This run uses the IHP SG13G2 PDK with a modified .lib file. The gates' delay, capacitance and power values were changed, so the results differ from those of the original IHP SG13G2. The other PDK files (.lef, .gds, wire RC) are unchanged.

[src/rtl/v2f_seq_mul.sv]
// Sequential multiplier built from 16x16 limb products, one per cycle.
// Signed operands are multiplied as magnitudes and the sign is applied once at the end.
module v2f_seq_mul #(
  parameter  int WIDTH  = 32,
  parameter  int FULL   = 0,
  parameter  int SIGNED = 0,
  localparam int YW     = (FULL != 0) ? 2 * WIDTH : WIDTH
) (
  input  logic             clk,
  input  logic             rst,
  input  logic             start,
  input  logic [WIDTH-1:0] a,
  input  logic [WIDTH-1:0] b,
  output logic             ready,
  output logic             busy,
  output logic             done,
  output logic [YW-1:0]    y
);

  localparam int         L   = WIDTH / 16;
  localparam logic [1:0] LM1 = 2'(L - 1);

  if (!(WIDTH == 16 || WIDTH == 32 || WIDTH == 48 || WIDTH == 64)) begin : g_bad_width
    $error("v2f_seq_mul: WIDTH must be 16, 32, 48 or 64");
  end

  typedef enum logic [1:0] {IDLE, MUL, SIGN} state_t;

  state_t             state, state_nxt;
  logic [WIDTH-1:0]   a_mag, b_mag, a_abs, b_abs;
  logic               sign;
  logic [2*WIDTH-1:0] acc, pp_ext;
  logic [1:0]         i_idx, j_idx, j_last;
  logic [2:0]         limb_sum;
  logic [15:0]        a_limb, b_limb;
  logic [31:0]        pp;
  logic               last_pair;
  logic [YW-1:0]      res;

  assign a_abs = (SIGNED != 0 && a[WIDTH-1]) ? -a : a;
  assign b_abs = (SIGNED != 0 && b[WIDTH-1]) ? -b : b;

  // Truncated mode only visits pairs whose product lands below bit WIDTH.
  always_comb begin
    a_limb    = a_mag[16*i_idx +: 16];
    b_limb    = b_mag[16*j_idx +: 16];
    pp        = {16'b0, a_limb} * {16'b0, b_limb};
    limb_sum  = {1'b0, i_idx} + {1'b0, j_idx};
    pp_ext    = '0;
    pp_ext[31:0] = pp;
    pp_ext    = pp_ext << {limb_sum, 4'b0000};
    j_last    = (FULL != 0) ? LM1 : LM1 - i_idx;
    last_pair = (i_idx == LM1) && (j_idx == j_last);
    res       = (SIGNED != 0 && sign) ? YW'(-acc) : YW'(acc);
  end

  always_comb begin
    state_nxt = state;
    case (state)
      IDLE:    if (start) state_nxt = MUL;
      MUL:     if (last_pair) state_nxt = SIGN;
      SIGN:    state_nxt = IDLE;
      default: state_nxt = IDLE;
    endcase
  end

  always_ff @(posedge clk or posedge rst) begin
    if (rst) begin
      state <= IDLE;
      done  <= 1'b0;
    end else begin
      state <= state_nxt;
      done  <= (state == SIGN);
    end
  end

  always_ff @(posedge clk or posedge rst) begin
    if (rst) begin
      acc   <= '0;
      a_mag <= '0;
      b_mag <= '0;
      sign  <= 1'b0;
      i_idx <= '0;
      j_idx <= '0;
      y     <= '0;
    end else begin
      case (state)
        IDLE: begin
          if (start) begin
            acc   <= '0;
            a_mag <= a_abs;
            b_mag <= b_abs;
            sign  <= (SIGNED != 0) && (a[WIDTH-1] ^ b[WIDTH-1]);
            i_idx <= '0;
            j_idx <= '0;
          end
        end
        MUL: begin
          acc <= acc + pp_ext;
          if (j_idx == j_last) begin
            j_idx <= '0;
            i_idx <= i_idx + 2'd1;
          end else begin
            j_idx <= j_idx + 2'd1;
          end
        end
        SIGN:    y <= res;
        default: ;
      endcase
    end
  end

  assign ready = (state == IDLE);
  assign busy  = (state == MUL) || (state == SIGN);

endmodule
[config.mk]
export PLATFORM = ihp-sg13g2
export DESIGN_NAME = v2f_seq_mul
export DESIGN_NICKNAME = d
export VERILOG_FILES = /design/src/rtl/v2f_seq_mul.sv
export SDC_FILE = /design/constraint.sdc
export NUM_CORES = 1
export LEC_CHECK = 0
export BUFFER_PORTS_ARGS = -buffer_cell sg13g2_buf_2
export CAP_MARGIN = 20
export CORE_ASPECT_RATIO = 2
export CORE_MARGIN = 24
export CORE_UTILIZATION = 60
export CTS_BUF_LIST = sg13g2_buf_4 sg13g2_buf_8
export DETAILED_ROUTE_END_ITERATION = 10
export HOLD_SLACK_MARGIN = 0.03
export LIB_FILES = /design/modified/sg13g2_stdcell_typ_1p20V_25C.lib
export PLACE_DENSITY = 0.78
export SLEW_MARGIN = 20
export SYNTH_ARGS = -nofsm -noshare
export SYNTH_HDL_FRONTEND = slang
export SYNTH_SLANG_ARGS = --single-unit
export TNS_END_PERCENT = 5
[constraint.sdc]
create_clock -name clk -period 10.3 [get_ports clk]
set_clock_uncertainty 0.1 [all_clocks]
set_input_delay 1.03 -clock clk [delete_from_list [all_inputs] [get_ports clk]]
set_output_delay 1.03 -clock clk [all_outputs]
set_load 0.02 [all_outputs]
[ihp-sg13g2_excerpts/config.mk]
# Excerpt of ihp-sg13g2/config.mk
# The design's config.mk overrides what is set with ?=.
export DONT_USE_CELLS += \
sg13g2_lgcp_1 \
sg13g2_sighold \
sg13g2_slgcp_1 \
sg13g2_dfrbp_2
export MIN_ROUTING_LAYER    ?= Metal2
export MAX_ROUTING_LAYER    ?= Metal5
[ihp-sg13g2_excerpts/tech.lef]
# Excerpt of ihp-sg13g2/lef/sg13g2_tech.lef
LAYER Metal2
  TYPE ROUTING ;
  DIRECTION VERTICAL ;
  PITCH 0.48 ;
  WIDTH 0.20 ;
END Metal2
LAYER Metal3
  TYPE ROUTING ;
  DIRECTION HORIZONTAL ;
  PITCH 0.42 ;
  WIDTH 0.20 ;
END Metal3
LAYER Metal4
  TYPE ROUTING ;
  DIRECTION VERTICAL ;
  PITCH 0.48 ;
  WIDTH 0.20 ;
END Metal4
LAYER Metal5
  TYPE ROUTING ;
  DIRECTION HORIZONTAL ;
  PITCH 0.42 ;
  WIDTH 0.20 ;
END Metal5
# Excerpt of ihp-sg13g2/lef/sg13g2_stdcell.lef
SITE CoreSite
  CLASS CORE ;
  SIZE 0.48 BY 3.78 ;
END CoreSite
[ihp-sg13g2_excerpts/setRC.tcl]
# Excerpt of ihp-sg13g2/setRC.tcl
# kohm/um and pF/um, for estimates until the routed wires are extracted.
set_layer_rc -layer Metal2 -resistance 2.53519E-03 -capacitance 1.69121E-04
set_layer_rc -layer Metal3 -resistance 1.54329E-03 -capacitance 1.82832E-04
set_layer_rc -layer Metal4 -resistance 6.31424E-04 -capacitance 1.66454E-04
set_layer_rc -layer Metal5 -resistance 6.84051E-04 -capacitance 8.57431E-05
set_wire_rc -signal -resistance 2.07259E-03 -capacitance 1.73072E-04
set_wire_rc -clock -resistance 2.48603E-03 -capacitance 1.44812E-04
[ihp-sg13g2_excerpts/modified/cells.lib]
/* modified .lib: these are not the original PDK's values */
/* An excerpt, not the whole library; the values are the modified ones that the flow read. It holds,
   for a selection of cell families, the type with the most total area after synthesis of run 1. It
   also covers part of the worst setup path after layout of run 1. Delay tables are given for some
   arcs of that path, cut to the rows and columns near its slews and loads. Of an arc's conditions,
   only those that set its delay on the path are kept. Further tables are examples, with their first
   few index points only. Everything else is left out. */
/* /design/modified/sg13g2_stdcell_typ_1p20V_25C.lib (modified) */
library (sg13g2_stdcell_typ_1p20V_25C) {
  delay_model : table_lookup;
  capacitive_load_unit (1,pf);
  leakage_power_unit : "1pW";
  time_unit : "1ns";
  voltage_unit : "1V";
  nom_voltage : 1.2;
  power_lut_template (POWER_7x7ds1) {
    variable_1 : input_transition_time;
    variable_2 : total_output_net_capacitance;
  }
  lu_table_template (TIMING_DELAY_7x7ds1) {
    variable_1 : input_net_transition;
    variable_2 : total_output_net_capacitance;
  }
  power_lut_template (passive_POWER_7x1ds1) {
    variable_1 : input_transition_time;
  }
  cell (sg13g2_a21oi_1) {
    area : 9.072;
    cell_leakage_power : 179.729;
    pin (Y) {
      direction : "output";
      function : "!((A1*A2)+B1)";
    }
    pin (A1) {
      direction : "input";
      capacitance : 0.00274267;
    }
    pin (A2) {
      direction : "input";
      capacitance : 0.00277504;
    }
    pin (B1) {
      direction : "input";
      capacitance : 0.00261924;
    }
  }
  cell (sg13g2_a22oi_1) {
    area : 10.8486;
    pin (Y) {
      direction : "output";
      function : "!((A1*A2)+(B1*B2))";
      timing () {
        related_pin : "A2";
        timing_sense : negative_unate;
        timing_type : combinational;
        when : "(A1 * B1)";
        cell_rise (TIMING_DELAY_7x7ds1) {
          index_1 ("0.174, 0.3294");
          index_2 ("0.001, 0.0234");
          values ( \
            "0.14332, 0.3306", \
            "0.176237, 0.395628" \
          );
        }
      }
    }
    pin (A1) {
      direction : "input";
      capacitance : 0.00282429;
    }
    pin (A2) {
      direction : "input";
      capacitance : 0.00281708;
    }
    pin (B1) {
      direction : "input";
      capacitance : 0.00276446;
    }
    pin (B2) {
      direction : "input";
      capacitance : 0.002744;
    }
  }
  cell (sg13g2_and2_1) {
    area : 9.072;
    cell_leakage_power : 166.508;
    pin (X) {
      direction : "output";
      function : "(A*B)";
      timing () {
        related_pin : "B";
        timing_sense : positive_unate;
        timing_type : combinational;
        cell_rise (TIMING_DELAY_7x7ds1) {
          index_1 ("0.0966, 0.174");
          index_2 ("0.0234, 0.039");
          values ( \
            "0.231409, 0.290331", \
            "0.261482, 0.320481" \
          );
        }
      }
    }
    pin (A) {
      direction : "input";
      capacitance : 0.0032799;
    }
    pin (B) {
      direction : "input";
      capacitance : 0.00327159;
    }
  }
  cell (sg13g2_buf_1) {
    area : 7.2576;
    cell_leakage_power : 259.245;
    pin (X) {
      direction : "output";
      function : "A";
    }
    pin (A) {
      direction : "input";
      capacitance : 0.00262553;
    }
  }
  cell (sg13g2_buf_4) {
    area : 14.5152;
    pin (X) {
      direction : "output";
      function : "A";
      timing () {
        related_pin : "A";
        timing_sense : positive_unate;
        timing_type : combinational;
        cell_fall (TIMING_DELAY_7x7ds1) {
          index_1 ("0.0966, 0.174, 0.3294");
          index_2 ("0.001, 0.0936, 0.156");
          values ( \
            "0.159752, 0.264088, 0.321", \
            "0.19924, 0.306914, 0.363774", \
            "0.25543, 0.370854, 0.427912" \
          );
        }
      }
    }
    pin (A) {
      direction : "input";
      capacitance : 0.00429449;
    }
  }
  cell (sg13g2_dfrbpq_1) {
    area : 48.9888;
    cell_leakage_power : 1036.35;
    pin (Q) {
      direction : "output";
      function : "IQ";
      timing () {
        related_pin : "CLK";
        timing_sense : non_unate;
        timing_type : rising_edge;
        cell_rise (TIMING_DELAY_7x7ds1) {
          index_1 ("0.0186, 0.0966");
          index_2 ("0.0234, 0.039");
          values ( \
            "0.396585, 0.474121", \
            "0.464867, 0.54261" \
          );
        }
      }
    }
    pin (CLK) {
      direction : "input";
      capacitance : 0.00268659;
      internal_power () {
        rise_power (passive_POWER_7x1ds1) {
          index_1 ("0.0186, 0.0966, 0.174");
          values ( \
            "0.00640714, 0.00618309, 0.0061984" \
          );
        }
      }
    }
    pin (D) {
      direction : "input";
      capacitance : 0.00137703;
    }
    pin (RESET_B) {
      direction : "input";
      capacitance : 0.00493406;
    }
    ff (IQ,IQN) {
      clear : "RESET_B'";
      clocked_on : "CLK";
      next_state : "D";
    }
  }
  cell (sg13g2_inv_1) {
    area : 5.4432;
    cell_leakage_power : 126.006;
    pin (Y) {
      direction : "output";
      function : "!(A)";
      timing () {
        related_pin : "A";
        timing_sense : negative_unate;
        timing_type : combinational;
        cell_rise (TIMING_DELAY_7x7ds1) {
          index_1 ("0.0186, 0.0966, 0.174");
          index_2 ("0.001, 0.0234");
          values ( \
            "0.0213873, 0.0882928", \
            "0.0414267, 0.132474", \
            "0.0514377, 0.167471" \
          );
        }
      }
    }
    pin (A) {
      direction : "input";
      capacitance : 0.00289612;
    }
  }
  cell (sg13g2_mux2_1) {
    area : 18.144;
    cell_leakage_power : 396.606;
    pin (X) {
      direction : "output";
      function : "(!S*A0)+(S*A1)";
      timing () {
        related_pin : "S";
        timing_sense : positive_unate;
        timing_type : combinational;
        when : "(!A0 * A1)";
        cell_rise (TIMING_DELAY_7x7ds1) {
          index_1 ("0.174, 0.3294");
          index_2 ("0.0234, 0.039");
          values ( \
            "0.238845, 0.289314", \
            "0.281421, 0.332019" \
          );
        }
      }
    }
    pin (A0) {
      direction : "input";
      capacitance : 0.00247469;
    }
    pin (A1) {
      direction : "input";
      capacitance : 0.0025673;
    }
    pin (S) {
      direction : "input";
      capacitance : 0.00449478;
    }
  }
  cell (sg13g2_nand2_1) {
    area : 7.2576;
    cell_leakage_power : 110.494;
    pin (Y) {
      direction : "output";
      function : "!(A*B)";
      timing () {
        related_pin : "A";
        timing_sense : negative_unate;
        timing_type : combinational;
        cell_fall (TIMING_DELAY_7x7ds1) {
          index_1 ("0.174, 0.3294, 0.6408, 1.263");
          index_2 ("0.001, 0.0234, 0.039");
          values ( \
            "0.0920818, 0.281677, 0.378266", \
            "0.116668, 0.360017, 0.473329", \
            "0.151533, 0.475615, 0.620193", \
            "0.200094, 0.641694, 0.832159" \
          );
        }
      }
      internal_power () {
        related_pin : "B";
        rise_power (POWER_7x7ds1) {
          index_1 ("0.0186, 0.0966, 0.174");
          index_2 ("0.001, 0.0234");
          values ( \
            "0.00189897, 0.0020426", \
            "0.00175046, 0.00191008", \
            "0.00186371, 0.00185004" \
          );
        }
      }
    }
    pin (A) {
      direction : "input";
      capacitance : 0.00277049;
    }
    pin (B) {
      direction : "input";
      capacitance : 0.002859;
    }
  }
  cell (sg13g2_nor2_1) {
    area : 7.2576;
    cell_leakage_power : 182.432;
    pin (Y) {
      direction : "output";
      function : "!(A+B)";
      timing () {
        related_pin : "A";
        timing_sense : negative_unate;
        timing_type : combinational;
        cell_rise (TIMING_DELAY_7x7ds1) {
          index_1 ("0.0186, 0.0966, 0.174");
          index_2 ("0.001, 0.0234, 0.039");
          values ( \
            "0.0444648, 0.183292, 0.278458", \
            "0.0695472, 0.216282, 0.311768", \
            "0.0831761, 0.245068, 0.341772" \
          );
        }
      }
    }
    pin (A) {
      direction : "input";
      capacitance : 0.00337515;
    }
    pin (B) {
      direction : "input";
      capacitance : 0.00324016;
    }
  }
  cell (sg13g2_o21ai_1) {
    area : 9.072;
    cell_leakage_power : 217.821;
    pin (Y) {
      direction : "output";
      function : "!((A1+A2)*B1)";
      timing () {
        related_pin : "A1";
        timing_sense : negative_unate;
        timing_type : combinational;
        cell_rise (TIMING_DELAY_7x7ds1) {
          index_1 ("0.0186, 0.0966, 0.174, 0.3294, 0.6408");
          index_2 ("0.001, 0.0234, 0.039");
          values ( \
            "0.104273, 0.348858, 0.516335", \
            "0.148743, 0.39941, 0.567328", \
            "0.177659, 0.442673, 0.611206", \
            "0.218681, 0.521853, 0.697462", \
            "0.276217, 0.653691, 0.851333" \
          );
        }
      }
    }
    pin (A1) {
      direction : "input";
      capacitance : 0.00296696;
    }
    pin (A2) {
      direction : "input";
      capacitance : 0.00293973;
    }
    pin (B1) {
      direction : "input";
      capacitance : 0.00282447;
    }
  }
  cell (sg13g2_or2_1) {
    area : 9.072;
    cell_leakage_power : 122.938;
    pin (X) {
      direction : "output";
      function : "(A+B)";
    }
    pin (A) {
      direction : "input";
      capacitance : 0.00286375;
    }
    pin (B) {
      direction : "input";
      capacitance : 0.00266466;
    }
  }
  cell (sg13g2_or4_1) {
    area : 14.5152;
    pin (X) {
      direction : "output";
      function : "(A+B+C+D)";
      timing () {
        related_pin : "D";
        timing_sense : positive_unate;
        timing_type : combinational;
        cell_rise (TIMING_DELAY_7x7ds1) {
          index_1 ("0.174, 0.3294");
          index_2 ("0.001, 0.0234");
          values ( \
            "0.133261, 0.210952", \
            "0.170476, 0.251878" \
          );
        }
      }
    }
    pin (A) {
      direction : "input";
      capacitance : 0.00300191;
    }
    pin (B) {
      direction : "input";
      capacitance : 0.00289669;
    }
    pin (C) {
      direction : "input";
      capacitance : 0.00285869;
    }
    pin (D) {
      direction : "input";
      capacitance : 0.00276346;
    }
  }
  cell (sg13g2_xnor2_1) {
    area : 14.5152;
    cell_leakage_power : 268.778;
    pin (Y) {
      direction : "output";
      function : "!(A^B)";
      timing () {
        related_pin : "B";
        timing_sense : positive_unate;
        timing_type : combinational;
        when : "A";
        cell_fall (TIMING_DELAY_7x7ds1) {
          index_1 ("0.0186, 0.0966, 0.174");
          index_2 ("0.001, 0.0234, 0.039");
          values ( \
            "0.0712205, 0.161558, 0.224544", \
            "0.102918, 0.195645, 0.258848", \
            "0.123501, 0.217372, 0.280554" \
          );
        }
      }
      internal_power () {
        related_pin : "B";
        rise_power (POWER_7x7ds1) {
          index_1 ("0.0186, 0.0966");
          index_2 ("0.001, 0.0234, 0.039");
          values ( \
            "0.00525008, 0.00522826, 0.00510915", \
            "0.00502753, 0.00513158, 0.00510629" \
          );
        }
      }
    }
    pin (A) {
      direction : "input";
      capacitance : 0.0053407;
    }
    pin (B) {
      direction : "input";
      capacitance : 0.00483389;
    }
  }
}
The following results are with the modified .lib, not the original.
Cells and area after synthesis of run 1, for the excerpt's cell types
- cells by type (cell type ; number ; area (µm²)):
    dfrbpq_1 ; 135 ; 6613.5
    xnor2_1 ; 320 ; 4644.9
    nand2_1 ; 377 ; 2736.1
    o21ai_1 ; 272 ; 2467.6
    mux2_1 ; 121 ; 2195.4
    a21oi_1 ; 215 ; 1950.5
    nor2_1 ; 267 ; 1937.8
    buf_1 ; 164 ; 1190.2
    and2_1 ; 105 ; 952.6
    or2_1 ; 73 ; 662.3
    buf_4 ; 41 ; 595.1
    a22oi_1 ; 51 ; 553.3
    inv_1 ; 72 ; 391.9
    or4_1 ; 9 ; 130.6
    types not in the excerpt (24) ; 809 ; 9707.0
    all cells ; 3031 ; 36728.8

Slew, load and delay along the final worst setup path of run 1
With extracted wires. A load is pins plus wire; the timer also models wire resistance, so a delay can differ from the table's value at that load.
- path kind: reg-to-reg
- clock arrival at the launching flip-flop: 0.5832 ns
- arc by arc (cell type ; timing arc ; transitions ; input wire delay (ns) ; slew at the input (ns) ; output load (pF) ; arc delay (ns) ; output arrival (ns)):
    dfrbpq_1 ; CLK -> Q ; rise -> rise ; 0.0000 ; 0.0426 ; 0.0354 ; 0.4769 ; 1.0601
    buf_1 ; A -> X ; rise -> rise ; 0.0002 ; 0.2657 ; 0.0352 ; 0.3558 ; 1.4162
    mux2_1 ; S -> X ; rise -> rise ; 0.0004 ; 0.2397 ; 0.0335 ; 0.2891 ; 1.7057
    and2_1 ; B -> X ; rise -> rise ; 0.0008 ; 0.1666 ; 0.0361 ; 0.3065 ; 2.0130
    buf_1 ; A -> X ; rise -> rise ; 0.0006 ; 0.2079 ; 0.0505 ; 0.4037 ; 2.4173
    nand2_1 ; A -> Y ; rise -> fall ; 0.0008 ; 0.3370 ; 0.0099 ; 0.2155 ; 2.6336
    xnor2_1 ; A -> Y ; fall -> rise ; 0.0001 ; 0.1686 ; 0.0272 ; 0.2635 ; 2.8971
    a22oi_1 ; B1 -> Y ; rise -> fall ; 0.0007 ; 0.2473 ; 0.0170 ; 0.2435 ; 3.1413
    o21ai_1 ; A2 -> Y ; fall -> rise ; 0.0004 ; 0.1915 ; 0.0115 ; 0.3082 ; 3.4499
    nand3_1 ; B -> Y ; rise -> fall ; 0.0001 ; 0.2632 ; 0.0238 ; 0.4028 ; 3.8528
    a22oi_1 ; A2 -> Y ; fall -> rise ; 0.0002 ; 0.3251 ; 0.0230 ; 0.3898 ; 4.2428
    or4_1 ; D -> X ; rise -> rise ; 0.0005 ; 0.3115 ; 0.0042 ; 0.1778 ; 4.4212
    [13 not listed] ; n/a ; n/a ; n/a ; n/a ; n/a ; n/a ; n/a
    buf_4 ; A -> X ; fall -> fall ; 0.0000 ; 0.1547 ; 0.0252 ; 0.2170 ; 7.8839
    o21ai_1 ; A1 -> Y ; fall -> rise ; 0.0010 ; 0.0600 ; 0.0131 ; 0.2618 ; 8.1466
    nand3_1 ; C -> Y ; rise -> fall ; 0.0002 ; 0.2566 ; 0.0100 ; 0.2484 ; 8.3952
    a21oi_2 ; A2 -> Y ; fall -> rise ; 0.0001 ; 0.1691 ; 0.0058 ; 0.1423 ; 8.5376
    o21ai_1 ; A2 -> Y ; rise -> fall ; 0.0001 ; 0.0867 ; 0.0201 ; 0.2322 ; 8.7698
    o21ai_1 ; A1 -> Y ; fall -> rise ; 0.0004 ; 0.2086 ; 0.0041 ; 0.2248 ; 8.9950
    o21ai_1 ; B1 -> Y ; rise -> fall ; 0.0000 ; 0.1499 ; 0.0116 ; 0.1869 ; 9.1819
    o21ai_1 ; A1 -> Y ; fall -> rise ; 0.0001 ; 0.1546 ; 0.0038 ; 0.2033 ; 9.3853
    a21oi_1 ; A2 -> Y ; rise -> fall ; 0.0000 ; 0.1327 ; 0.0061 ; 0.1380 ; 9.5234
    xnor2_1 ; B -> Y ; fall -> fall ; 0.0000 ; 0.0858 ; 0.0080 ; 0.1274 ; 9.6508
    o21ai_1 ; A2 -> Y ; fall -> rise ; 0.0001 ; 0.0730 ; 0.0046 ; 0.1637 ; 9.8146
    a21o_1 ; A2 -> X ; rise -> rise ; 0.0000 ; 0.1533 ; 0.0038 ; 0.1882 ; 10.0028
- data arrival time: 10.0029 ns
- data required time: 10.5704 ns
- setup slack: 0.5675 ns

The following results are with the modified .lib, not the original.
==> impl_metrics.tcl, run 1 <==
set metrics [dict create \
    required_ns 10.57 \
    pre_cts_ws_ns 0.461 \
    fanout_violations 1 \
    setup_violations 0 \
    hp-class "reg -> reg" \
    synth_compound_area_frac 0.190 \
    path_class "reg -> reg" \
    cts_made_buffers 49 \
    busiest_layer "Metal2" \
    fin_crit_ns 9.73 \
    grt_usage 0.125 \
    num_tap_cells 0 \
    drv_slew 0 \
    cap_violations 0 \
    clockRootBuffer "buf_8" \
    rows 91 \
    yosys_warnings 1 \
    cp.arrival_ns 10.00 \
    antenna_found_initial 0 \
    ios 102 \
    drive_gt1_frac 0.0596 \
    synth_area_mm2 0.0367 \
    ys_seq_area_frac 0.180 \
    tritoncts "done" \
    antenna_left 0 \
    dp_hpwl_mm 72.3 \
    clk_latency_ns 0.59 \
    cts_num_sinks 135 \
    use_metal4 0.0456 \
    worstPathMaxFanout 8 \
    synth-xor-area-share 0.174 \
    relSlewSlack 0.696 \
    globalplace.congestion 0.582 \
    max_clock_freq_ghz 0.103 \
    regArea_mm2 0.00661 \
    grt_use_metal2 0.326 \
    critical_path.endpoint_type "flip-flop" \
    vias 21600 \
    cp_slowest_cell "dfrbpq_1" \
    clkTransAtPathRegs_ns 0.04 \
    drt_drc_violations_left 0 \
    via_per_inst 7.03 \
    drt_wl_total_mm 85.3 \
    synth_comb_area_leader "simple AND/OR/NAND/NOR gates" \
    yosys.area_share.simple 0.299 \
    grt_pass1_wl_mm 129 \
    crit_top_cell "o21ai_1" \
    finalHoldViolCount 0 \
    initial_utilization 0.611 \
    core_area_mm2 0.0601 \
    die_area_mm2 0.0887 \
    area_delta_synth_final_pct 1.31 \
    gr-usage-metal3 0.149 \
    die-height_um 398 \
    clockBufferDepth 3 \
    n_fill_cell 3396 \
    failed_checks "max-fanout violations" \
    outcome "finished with violations" \
    diodes 0 \
    dpl-instance-area_mm2 0.0359 \
    die_w_um 223 \
    nets 3132 \
    max_stage_delay_ns 0.48 \
    wire_per_inst_um 27.8 \
    tightest_slew_ns 0.761 \
    grt_max_degree 17 \
    critPathLaunchType "flip-flop" \
    final_area_mm2 0.0372 \
    ys_ff_latch 135 \
    multiInputGateArea_mm2 0.0266 \
    drtIter0Drc 2067 \
    avgSynthCellArea_um2 12.1 \
    hold_ws_ns 0.400 \
    fin_ws_ns 0.568 \
    first_pass_iters 7 \
    gr-total-overflow 0 \
    syn_nets 3098 \
    portBuffers 101 \
    first_global_vias 19200 \
    post-route-period-util 0.945 \
    netlist_instances 3031 \
    htree_levels 5 \
    synthMuxAreaShare 0.0619 \
    synthDistinctLibCells 38 \
]
[final cells by class]
cell class | count | area share
multi-input cells | 2509 | 0.716
flip-flops and latches | 135 | 0.178
repair buffers | 296 | 0.0634
clock buffers | 49 | 0.0311
inverters | 74 | 0.0109
clock inverters | 7 | 0.00102
[metrics by stage]
stage / util / setup TNS (ns) / std cells
2_1_floorplan: - / 0 / 3031
3_3_place_gp: 0.597 / 0 / 2997
3_5_place_dp: 0.597 / 0 / 2997
4_1_cts: 0.617 / 0 / 3053
5_1_grt: 0.619 / -0.0371 / 3070
6_report: 0.619 / 0 / 3070
[cells in the final DEF (no fill, tap or decap), types with 4 or more instances in the layout]
cell type,synthesis,routed
nand4_1,120,120
nor2_1,267,267
nor4_1,14,14
or4_1,9,9
xor2_1,121,121
or2_1,73,73
buf_1,164,185
nand3_1,65,65
dfrbpq_1,135,135
buf_8,14,49
nand2_1,377,376
xnor2_1,320,320
a22oi_1,51,51
inv_1,72,79
a21oi_2,6,6
a221oi_1,58,58
mux2_2,4,4
o21ai_1,272,272
and3_1,24,24
buf_2,91,109
and2_1,105,105
a21o_1,85,85
nand3b_1,19,19
nand2_2,3,4
and4_1,24,24
nor2b_1,24,24
nor3_1,52,52
nand2b_1,42,42
mux2_1,121,121
or3_1,31,31
a21oi_1,215,215
[flip-flops by register name, summed over array words and instances (netlist names)]
register	cells
a_mag	32
acc	32
b_mag	32
done	1
i_idx	2
j_idx	2
state	2
y	32
[synth_stat cells (all sizes together)]
cell type | instances | area (um^2)
xor2 | 121 | 1760
nand2 | 380 | 2770
or2 | 73 | 662
a22oi | 51 | 553
nor3 | 54 | 504
nand3b | 19 | 241
and2 | 105 | 953
nor2b | 24 | 218
nand4 | 120 | 1310
o21ai | 272 | 2470
buf | 313 | 3080
nor2 | 267 | 1940
mux2 | 125 | 2280
inv | 74 | 406
or4 | 9 | 131
nand2b | 42 | 381
and4 | 24 | 348
or3 | 32 | 408
a21o | 85 | 1080
and3 | 26 | 330
a221oi | 58 | 842
nor4 | 16 | 196
xnor2 | 320 | 4640
dfrbpq | 135 | 6610
a21oi | 221 | 2040
nand3 | 65 | 590
[worst max-delay path, delay by kind of cell, from the launching register on]
family,cells,cell delay (ns)
compound gates,19,4.51
simple gates,10,2.46
buf+inv,3,0.98
xor+xnor,3,0.69
flops,1,0.48
mux,1,0.29
[kinds of logic (layout without fill, tap and decap cells)]
family	count (synthesis)	count (layout)
mux	125	125
flops	135	135
xor+xnor	441	441
buf+inv	387	426
simple gates	1256	1256
compound gates	687	687
[metal layers]
metal,vias to the layer above,wire (um)
Metal2,9643,41100
Metal3,1436,29100
Metal4,20,15100
Metal5,-,94
Metal1,10500,-
[path summary, 6_finish.rpt]
check	from	end	slack [ns]	cells after the start
worst max-delay path	j_idx[0]	acc[31]	0.57	36
worst min-delay path	acc[25]	acc[25]	0.40	2
worst max register to register	j_idx[0]	acc[31]	0.57	36
worst min register to register	acc[25]	acc[25]	0.40	2
max in group asynchronous	rst	b_mag[20]	7.05	7
min in group asynchronous	rst	y[4]	0.84	2
[timing repair]
item / 4_1_cts / 5_1_grt
hold buffers: 0 / 0
setup endpoints to repair: 0 / 5
setup buffers: 0 / 17
hold endpoints to repair: 0 / 0
resized for setup: 0 / 2
Power of run 1 is left out: the tool's default activity adds up to more than one toggle a clock period on the data nets, which glitch-free logic cannot reach.
==> run 2, diff against run 1 <==
--- a/config.mk
+++ b/config.mk
@@ -12,6 +12,7 @@
 export CORE_UTILIZATION = 60
 export CTS_BUF_LIST = sg13g2_buf_4 sg13g2_buf_8
 export DETAILED_ROUTE_END_ITERATION = 10
+export GPL_TIMING_DRIVEN = 0
 export HOLD_SLACK_MARGIN = 0.03
 export LIB_FILES = /design/modified/sg13g2_stdcell_typ_1p20V_25C.lib
 export PLACE_DENSITY = 0.78
==> constraint.sdc (replaced) <==
create_clock -name clk -period 9.9 [get_ports clk]
set_clock_uncertainty 0.1 [all_clocks]
set_input_delay 0.99 -clock clk [delete_from_list [all_inputs] [get_ports clk]]
set_output_delay 0.99 -clock clk [all_outputs]
set_load 0.02 [all_outputs]
The following results are with the modified .lib, not the original.
==> impl_metrics.tcl, run 2 (same netlist as run 1, synthesis figures left out) <==
set metrics [dict create \
    outcome "finished with violations" \
    failed_checks "max-fanout violations" \
    hold_buffers 0 \
    gr-total-overflow 0 \
    max_clock_freq_ghz 0.101 \
    crit_top_cell "o21ai_1" \
    rsz0062_at_grt "yes" \
    pre_cts_ws_ns -2.38 \
    antenna_found_initial 0 \
    clockRootBuffer "buf_8" \
    initial_utilization 0.611 \
    via_per_inst 7.06 \
    htree_levels 5 \
    crit_start "j_idx[1]" \
    final_common_cell "nand2_1" \
    tightest_slew_ns 0.541 \
    portBuffers 101 \
    die-height_um 398 \
    cts_made_buffers 49 \
    cp.arrival_ns 10.16 \
    utilization 0.704 \
    vias 24500 \
    worstPathMaxFanout 8 \
    grt_max_degree 17 \
    antenna_left 0 \
    wire_per_inst_um 31.1 \
    required_ns 10.17 \
    path_buf_inv 15 \
    rows 91 \
    setup_violations 0 \
    fin_crit_ns 9.89 \
    path_class "reg -> reg" \
    n_fill_cell 3009 \
    fin_ws_ns 0.0135 \
    max_stage_delay_ns 0.43 \
    cts_num_sinks 135 \
    min_from "acc[25]" \
    dp_hpwl_mm 87.5 \
    cp_slowest_cell "dfrbpq_2" \
    critical_path.endpoint_type "flip-flop" \
    first_global_vias 21400 \
    cap_violations 0 \
    clk_latency_ns 0.60 \
    die_w_um 223 \
    first_pass_iters 6 \
    drt_wl_total_mm 108 \
    relSlewSlack 0.784 \
    clkTransAtPathRegs_ns 0.05 \
    nets 3536 \
    diodes 0 \
    critPathLaunchType "flip-flop" \
    finalHoldViolCount 0 \
    clockBufferDepth 3 \
    num_tap_cells 0 \
    final_cell_mix "359 x nand2_1, 351 x buf_1, 320 x xnor2_1" \
    post-route-period-util 0.999 \
    tritoncts "done" \
    core_area_mm2 0.0601 \
    regArea_mm2 0.00662 \
    area_delta_synth_final_pct 15.2 \
    multiInputGateArea_mm2 0.0269 \
    drt_drc_violations_left 0 \
    ios 102 \
    die_area_mm2 0.0887 \
    globalplace.congestion 0.605 \
    drv_slew 0 \
    hp-class "reg -> reg" \
    drtIter0Drc 2475 \
    critPathTopFamily "compound AO/OA/AOI/OAI gates" \
    drive_gt1_frac 0.140 \
    grt_pass1_wl_mm 153 \
    grt_usage 0.152 \
    timing.rr.start "j_idx[1]" \
    fanout_violations 1 \
]
-- run 2: final cells by class --
cell class	count	area share
Clock buffer	49	0.0273
Inverter	74	0.00969
Buffer	285	0.0748
Clock inverter	7	0.000900
Timing Repair Buffer	415	0.0963
Sequential cell	135	0.156
Multi-Input combinational cell	2509	0.635
-- run 2: through the flow --
step | TNS (ns) | hold slack (ns) | cells | instance area, um^2
CTS | 0 | 0.409 | 3391 | 40800
finish | 0 | 0.409 | 3474 | 42300
global placement | -1.17 | 0.384 | 3132 | 37600
floorplan | 0 | 0.362 | 3031 | 36700
detailed placement | -19.00 | 0.390 | 3275 | 38700
global route | -2.40 | 0.428 | 3474 | 42300
-- run 2: worst reg2reg max path, delay by kind of cell (launching register included) --
family,cells,stage delay [ns]
buf+inv,15,2.88
simple gates,13,2.63
flops,1,0.43
compound gates,15,2.91
xor+xnor,4,0.70
-- run 2: metal layers --
layer,vias to the layer above,GRT usage,wire length [um]
Metal5,-,0,791
Metal4,193,0.0874,25600
Metal3,2095,0.163,32400
Metal2,10900,0.389,49200
Metal1,11300,-,-
-- run 2: timing repair --
action / CTS / global route
endpoints found under the setup margin: 15 / 8
resized for setup: 119 / 163
setup buffers: 72 / 99
pin swaps: 62 / 152
-- run 2: path summary, 6_finish.rpt --
| kind | end | slack (ns) | depth (start not counted) |
|---|---|---|---|
| max | acc[31] | 0.01 | 47 |
| min | acc[25] | 0.41 | 2 |
| max reg2reg | acc[31] | 0.01 | 47 |
| min reg2reg | acc[25] | 0.41 | 2 |
| max in group asynchronous | b_mag[14] | 6.68 | 8 |
| min in group asynchronous | a_mag[21] | 1.35 | 4 |
Power of run 2 is left out for the same reason.
